`src/rtl/mulseq_pkg.sv`:
```
// Shared widths, state/step encodings and partial-product placement for mulseq4848.
package mulseq_pkg;

    localparam int unsigned HWID  = 24;
    localparam int unsigned OPWID = 2 * HWID;
    localparam int unsigned RSWID = 2 * OPWID;

    typedef enum logic [1:0] {
        ST_IDLE = 2'd0,
        ST_MUL  = 2'd1,
        ST_DONE = 2'd2
    } state_t;

    // Step index bit 1 selects the high half of ra, bit 0 the high half of rb
    localparam logic [1:0] STEP_LL = 2'd0;
    localparam logic [1:0] STEP_LH = 2'd1;
    localparam logic [1:0] STEP_HL = 2'd2;
    localparam logic [1:0] STEP_HH = 2'd3;

    localparam int unsigned SHIFT_LL = 0;
    localparam int unsigned SHIFT_LH = HWID;
    localparam int unsigned SHIFT_HL = HWID;
    localparam int unsigned SHIFT_HH = OPWID;

    // Zero-extend a partial product and move it to its weight for the given step
    function automatic logic [RSWID-1:0] place_pp(input logic [OPWID-1:0] pp,
                                                  input logic [1:0]       step);
        logic [RSWID-1:0] ext;
        ext = RSWID'(pp);
        case (step)
            STEP_LL: place_pp = ext << SHIFT_LL;
            STEP_LH: place_pp = ext << SHIFT_LH;
            STEP_HL: place_pp = ext << SHIFT_HL;
            default: place_pp = ext << SHIFT_HH;
        endcase
    endfunction

endpackage

```
`src/rtl/i2424vedic.sv`:
```
// 24x24 -> 48 unsigned combinational multiplier, vertical-and-crosswise on 12-bit halves.
module i2424vedic (
    input  logic [23:0] i_a,
    input  logic [23:0] i_b,
    output logic [47:0] o_p
);

    logic [23:0] w_ll;
    logic [23:0] w_lh;
    logic [23:0] w_hl;
    logic [23:0] w_hh;
    logic [24:0] w_cross;

    assign w_ll = 24'(i_a[11:0])  * 24'(i_b[11:0]);
    assign w_lh = 24'(i_a[11:0])  * 24'(i_b[23:12]);
    assign w_hl = 24'(i_a[23:12]) * 24'(i_b[11:0]);
    assign w_hh = 24'(i_a[23:12]) * 24'(i_b[23:12]);

    // Crosswise terms share weight 2^12 and are summed before placement
    assign w_cross = 25'(w_lh) + 25'(w_hl);
    assign o_p     = {w_hh, w_ll} + (48'(w_cross) << 12);

endmodule

```
`src/rtl/mulseq4848.sv`:
```
// 48x48 unsigned multiplier sequencing one shared 24x24 multiplier over four steps.
// Define MULSEQ_PIPE_EN to register the multiplier output (adds one MUL cycle).
module mulseq4848
    import mulseq_pkg::*;
(
    input  logic             clk,
    input  logic             rst,
    input  logic             in_vld,
    output logic             in_rdy,
    input  logic [OPWID-1:0] in_a,
    input  logic [OPWID-1:0] in_b,
    output logic             out_vld,
    input  logic             out_rdy,
    output logic [RSWID-1:0] out_rslt,
    output logic             busy
);

`ifdef MULSEQ_PIPE_EN
    localparam logic [2:0] LAST_CYC = 3'd4;
`else
    localparam logic [2:0] LAST_CYC = 3'd3;
`endif

    state_t           r_state;
    state_t           w_state_nxt;
    logic [2:0]       r_cyc;
    logic [2:0]       w_cyc_nxt;
    logic [OPWID-1:0] r_ra;
    logic [OPWID-1:0] r_rb;
    logic [OPWID-1:0] w_ra_nxt;
    logic [OPWID-1:0] w_rb_nxt;
    logic [RSWID-1:0] r_acc;
    logic [RSWID-1:0] w_acc_nxt;
    logic             r_in_rdy;
    logic             r_out_vld;
    logic             r_busy;
    logic             w_in_rdy_nxt;
    logic             w_out_vld_nxt;
    logic             w_busy_nxt;

    logic [1:0]       w_issue_step;
    logic [HWID-1:0]  w_mul_a;
    logic [HWID-1:0]  w_mul_b;
    logic [OPWID-1:0] w_pp;
    logic             w_add_en;
    logic [OPWID-1:0] w_add_pp;
    logic [1:0]       w_add_step;

    // Operand mux into the shared multiplier
    assign w_issue_step = r_cyc[1:0];
    assign w_mul_a      = w_issue_step[1] ? r_ra[OPWID-1:HWID] : r_ra[HWID-1:0];
    assign w_mul_b      = w_issue_step[0] ? r_rb[OPWID-1:HWID] : r_rb[HWID-1:0];

    i2424vedic u_mul (
        .i_a (w_mul_a),
        .i_b (w_mul_b),
        .o_p (w_pp)
    );

`ifdef MULSEQ_PIPE_EN
    logic [OPWID-1:0] r_pp;
    logic [1:0]       r_pp_step;
    logic             r_pp_vld;

    // Product register; accumulation trails issue by one cycle
    always_ff @(posedge clk or posedge rst) begin
        if (rst) begin
            r_pp      <= '0;
            r_pp_step <= STEP_LL;
            r_pp_vld  <= 1'b0;
        end else begin
            r_pp      <= w_pp;
            r_pp_step <= w_issue_step;
            r_pp_vld  <= (r_state == ST_MUL) && (r_cyc != LAST_CYC);
        end
    end

    assign w_add_en   = r_pp_vld;
    assign w_add_pp   = r_pp;
    assign w_add_step = r_pp_step;
`else
    assign w_add_en   = (r_state == ST_MUL);
    assign w_add_pp   = w_pp;
    assign w_add_step = w_issue_step;
`endif

    always_ff @(posedge clk or posedge rst) begin
        if (rst) begin
            r_state   <= ST_IDLE;
            r_cyc     <= 3'd0;
            r_ra      <= '0;
            r_rb      <= '0;
            r_acc     <= '0;
            r_in_rdy  <= 1'b1;
            r_out_vld <= 1'b0;
            r_busy    <= 1'b0;
        end else begin
            r_state   <= w_state_nxt;
            r_cyc     <= w_cyc_nxt;
            r_ra      <= w_ra_nxt;
            r_rb      <= w_rb_nxt;
            r_acc     <= w_acc_nxt;
            r_in_rdy  <= w_in_rdy_nxt;
            r_out_vld <= w_out_vld_nxt;
            r_busy    <= w_busy_nxt;
        end
    end

    always_comb begin
        w_state_nxt = r_state;
        w_cyc_nxt   = r_cyc;
        w_ra_nxt    = r_ra;
        w_rb_nxt    = r_rb;
        w_acc_nxt   = r_acc;

        case (r_state)
            ST_IDLE: begin
                if (in_vld && r_in_rdy) begin
                    w_ra_nxt    = in_a;
                    w_rb_nxt    = in_b;
                    w_acc_nxt   = '0;
                    w_cyc_nxt   = 3'd0;
                    w_state_nxt = ST_MUL;
                end
            end
            ST_MUL: begin
                if (w_add_en) begin
                    w_acc_nxt = r_acc + place_pp(w_add_pp, w_add_step);
                end
                w_cyc_nxt = r_cyc + 3'd1;
                if (r_cyc == LAST_CYC) begin
                    w_cyc_nxt   = 3'd0;
                    w_state_nxt = ST_DONE;
                end
            end
            ST_DONE: begin
                if (out_rdy) begin
                    w_state_nxt = ST_IDLE;
                end
            end
            default: begin
                w_state_nxt = ST_IDLE;
            end
        endcase

        // Handshake flags are pure functions of the next state, so they register cleanly
        w_in_rdy_nxt  = (w_state_nxt == ST_IDLE);
        w_out_vld_nxt = (w_state_nxt == ST_DONE);
        w_busy_nxt    = (w_state_nxt != ST_IDLE);
    end

    assign in_rdy   = r_in_rdy;
    assign out_vld  = r_out_vld;
    assign busy     = r_busy;
    assign out_rslt = r_acc;

endmodule
```
`config.mk`:
```
export PLATFORM = ihp-sg13g2
export DESIGN_NAME = mulseq4848
export DESIGN_NICKNAME = d
export VERILOG_FILES = /design/src/rtl/mulseq_pkg.sv /design/src/rtl/i2424vedic.sv /design/src/rtl/mulseq4848.sv
export SDC_FILE = /design/constraint.sdc
export NUM_CORES = 2
export LEC_CHECK = 0
export ABC_CLOCK_PERIOD_IN_PS = 21800
export BUFFER_PORTS_ARGS = -buffer_cell sg13g2_buf_2
export CAP_MARGIN = 5
export CORE_UTILIZATION = 32
export CTS_CLUSTER_SIZE = 7
export DETAILED_ROUTE_END_ITERATION = 6
export PLACE_DENSITY = 0.47
export SYNTH_ARGS = -nofsm -noshare
export SYNTH_HDL_FRONTEND = slang
export SYNTH_SLANG_ARGS = --single-unit
```
`constraint.sdc`:
```
create_clock -name clk -period 21.8 [get_ports clk]
set_input_delay 1.09 -clock clk [delete_from_list [all_inputs] [get_ports clk]]
set_output_delay 1.09 -clock clk [all_outputs]
set_load 0.01 [all_outputs]
```
==> flow_metrics.tcl <==
set metrics [dict create \
    drc 0 \
    arrival_ns 10.98 \
    hold_depth 1 \
    clock.fmax_mhz 92.8 \
    hold_viol 0 \
    cts_setup_buffers 0 \
    cp_slowest_stage_delay_ns 0.59 \
    r2r_start "r_cyc[1]$_DFFE_PP0P_" \
    hold_buffers 0 \
    cts_resized 0 \
    cts_made_buffers 49 \
    slew_violations 0 \
    rr_endpoint "out_rslt[89]$_DFFE_PP0P_" \
    finalSetupViolCount 0 \
    dpl_cell_area_mm2 0.0842 \
    via_per_inst 6.61 \
    hp-class "reg2reg" \
    synth-seq-cells 199 \
    clkLatencyLatePin_ns 0.35 \
    vias 50940 \
    dpl.hpwl_um 206000 \
    max_cap_violations 0 \
    track_usage_pct 9.29 \
    grt_overflow_total 0 \
    relSlewSlack_pct 60.9 \
    crit_top_cell "xnor2_1" \
    ant_nets 0 \
    post_synth_instance_area_mm2 0.0899 \
    violations "max-fanout violations" \
    ff2ff_setup_slack_ns 11.02 \
    drive_gt1_share_pct 3.88 \
    core_mm2 0.278 \
    period_share_pct 49.5 \
    post-route-cell-area_mm2 0.0864 \
    rsz0062_at_grt "false" \
    port_buffers 198 \
    synth_nets 8169 \
    cts_buffer_depth 3 \
    ys.flop_type "dfrbpq_1" \
    drt_iter0_markers 3037 \
    status "finished with violations" \
    ios 199 \
    skew_ns 0.0288 \
    area_growth_pct -3.88 \
    wl_per_cell_um 30.8 \
    crit_fanout 8 \
    grt_max_degree 17 \
    tightest_slew_ns 0.980 \
    endpoint_kind "flop" \
    worstSetupStartpointType "flop" \
    firstDrtPassIters 7 \
    die-area_mm2 0.319 \
    hold_path_startpoint "r_cyc[2]$_DFFE_PP0P_" \
    drv_fanout 2 \
    wl_um 238000 \
    gp_congestion 0.518 \
    die_h_um 565 \
    grt_pass1_vias 49158 \
    synthDistinctLibCells 38 \
    synth_cells 8069 \
    ctsHtreeMaxLevel 5 \
    grt_pass1_wl_um 349000 \
    fp.dieW_um 565 \
    yosysWarnings 1 \
    clk_pin_slew_ns 0.04 \
    clock-root-buffer "buf_16" \
    final.min_clock_period_ns 10.78 \
    fillers 19323 \
    worstSetupPathType "reg2reg" \
    reg2reg_depth 56 \
    cts.sinks 199 \
    yosysSeqAreaShare_pct 10.8 \
    avgSynthCellArea_um2 11.1 \
    num_rows 139 \
    start_util_pct 32.3 \
    slowest_stage "a221oi_1" \
    cts_tree "done" \
    antenna_found_initial 1 \
    nWellTaps 0 \
    fin_nets 7795 \
    min_to "r_cyc[2]$_DFFE_PP0P_" \
    required_ns 22.00 \
    tns_ns 0 \
]
[kinds of logic (layout without fill, tap and decap cells)]
logic type,count (synthesis),after routing,synth area share (%)
AND/OR/NAND/NOR,3204,3204,30.3
multiplexers,234,234,4.73
XOR/XNOR,1176,1176,19.0
AO/OA/AOI/OAI,1904,1904,21.3
flip-flops,199,199,10.8
other,0,1,0
buffers and inverters,1352,983,13.8
[through the flow]
step | utilization (%) | worst slack, ns | cells | hold WS (ns)
detailed placement | 30.3 | 11.06 | 7644 | 0.265
floorplan | - | 14.13 | 8069 | 0.252
global placement | 30.3 | 11.36 | 7644 | 0.264
global route | 31.1 | 9.88 | 7700 | 0.282
finish | 31.1 | 11.02 | 7701 | 0.273
CTS | 31.1 | 11.03 | 7700 | 0.274
[Yosys cell counts (5+ instances only)]
cell type  instances  area share, %
a21o_1           212            3.0
a21oi_1          533            5.4
a21oi_2           18           0.29
a221oi_1         120            1.9
a22oi_1          204            2.5
and2_1           265            2.7
and3_1            59           0.83
and4_1            29           0.47
buf_1            662            5.3
buf_16             5           0.25
buf_2            215            2.2
buf_4            128            2.1
buf_8             93            2.4
dfrbpq_1         199             11
inv_1            247            1.5
mux2_1           230            4.6
nand2_1         1175            9.5
nand2_2           10           0.12
nand2b_1         143            1.4
nand3_1          217            2.2
nand3b_1          54           0.76
nand4_1          135            1.6
nor2_1           553            4.5
nor2_2             7          0.085
nor2b_1           98           0.99
nor3_1           141            1.4
nor4_1            54           0.65
nor4_2             6           0.15
o21ai_1          815            8.2
or2_1            181            1.8
or3_1             59           0.83
or4_1             16           0.26
xnor2_1          858             14
xor2_1           318            5.1
[how the worst max path moves through the flow]
stage / start / end / cells after the start / slack (ns)
3_5_place_dp: r_cyc[1]$_DFFE_PP0P_ / out_rslt[89]$_DFFE_PP0P_ / 56 / 11.06
4_1_cts: r_cyc[1]$_DFFE_PP0P_ / out_rslt[89]$_DFFE_PP0P_ / 56 / 11.03
3_3_place_gp: r_cyc[1]$_DFFE_PP0P_ / out_rslt[89]$_DFFE_PP0P_ / 56 / 11.36
2_1_floorplan: r_cyc[1]$_DFFE_PP0P_ / out_rslt[93]$_DFFE_PP0P_ / 69 / 14.13
5_1_grt: r_cyc[1]$_DFFE_PP0P_ / out_rslt[89]$_DFFE_PP0P_ / 56 / 9.88
6_report: r_cyc[1]$_DFFE_PP0P_ / out_rslt[89]$_DFFE_PP0P_ / 56 / 11.02
[routing by layer]
metal	wire length, um	up-vias	GRT usage [%]
Metal4	9840	30	0.346
Metal1	-	26057	-
Metal2	109000	23626	19.9
Metal3	118000	1227	17.0
Metal5	556	-	0.0116
[flip-flops by register name, indices dropped and copies added (netlist names)]
name	count
out_vld	1
out_rslt	96
r_rb	48
in_rdy	1
r_ra	48
r_cyc	3
busy	1
r_state	1
[placed cells by master (no fill, tap or decap), drive strengths merged]
master / n
nand2: 1185
xnor2: 858
o21ai: 815
buf: 727
nor2: 560
a21oi: 551
xor2: 318
and2: 265
inv: 256
mux2: 234
nand3: 217
a21o: 214
a22oi: 204
dfrbpq: 199
or2: 181
nand2b: 143
nor3: 143
nand4: 135
a221oi: 120
nor2b: 98
nor4: 60
and3: 59
or3: 59
nand3b: 54
and4: 29
or4: 16
antennanp: 1
[area by class of cell]
class / count / area, um2 / share of cell area [%]
diodes: 1 / 5.44 / 0.00630
multi-input cells: 6518 / 67800 / 78.4
inverters: 249 / 1360 / 1.57
clock buffers: 49 / 2220 / 2.57
clock inverters: 7 / 38.1 / 0.0441
flip-flops and latches: 199 / 9750 / 11.3
repair buffers: 678 / 5280 / 6.11
[critical path: cells and delay by family, from the launching register on]
kind                   cells  cell delay, ns
XOR/XNOR                  12            2.33
AND/OR/NAND/NOR           11            1.72
AO/OA/AOI/OAI             23            4.17
flip-flops                 1            0.18
buffers and inverters      8            1.74
multiplexers               2            0.46
Power is not shown: default switching activity piles up to over one toggle a cycle in this logic, so the estimate is an artifact.
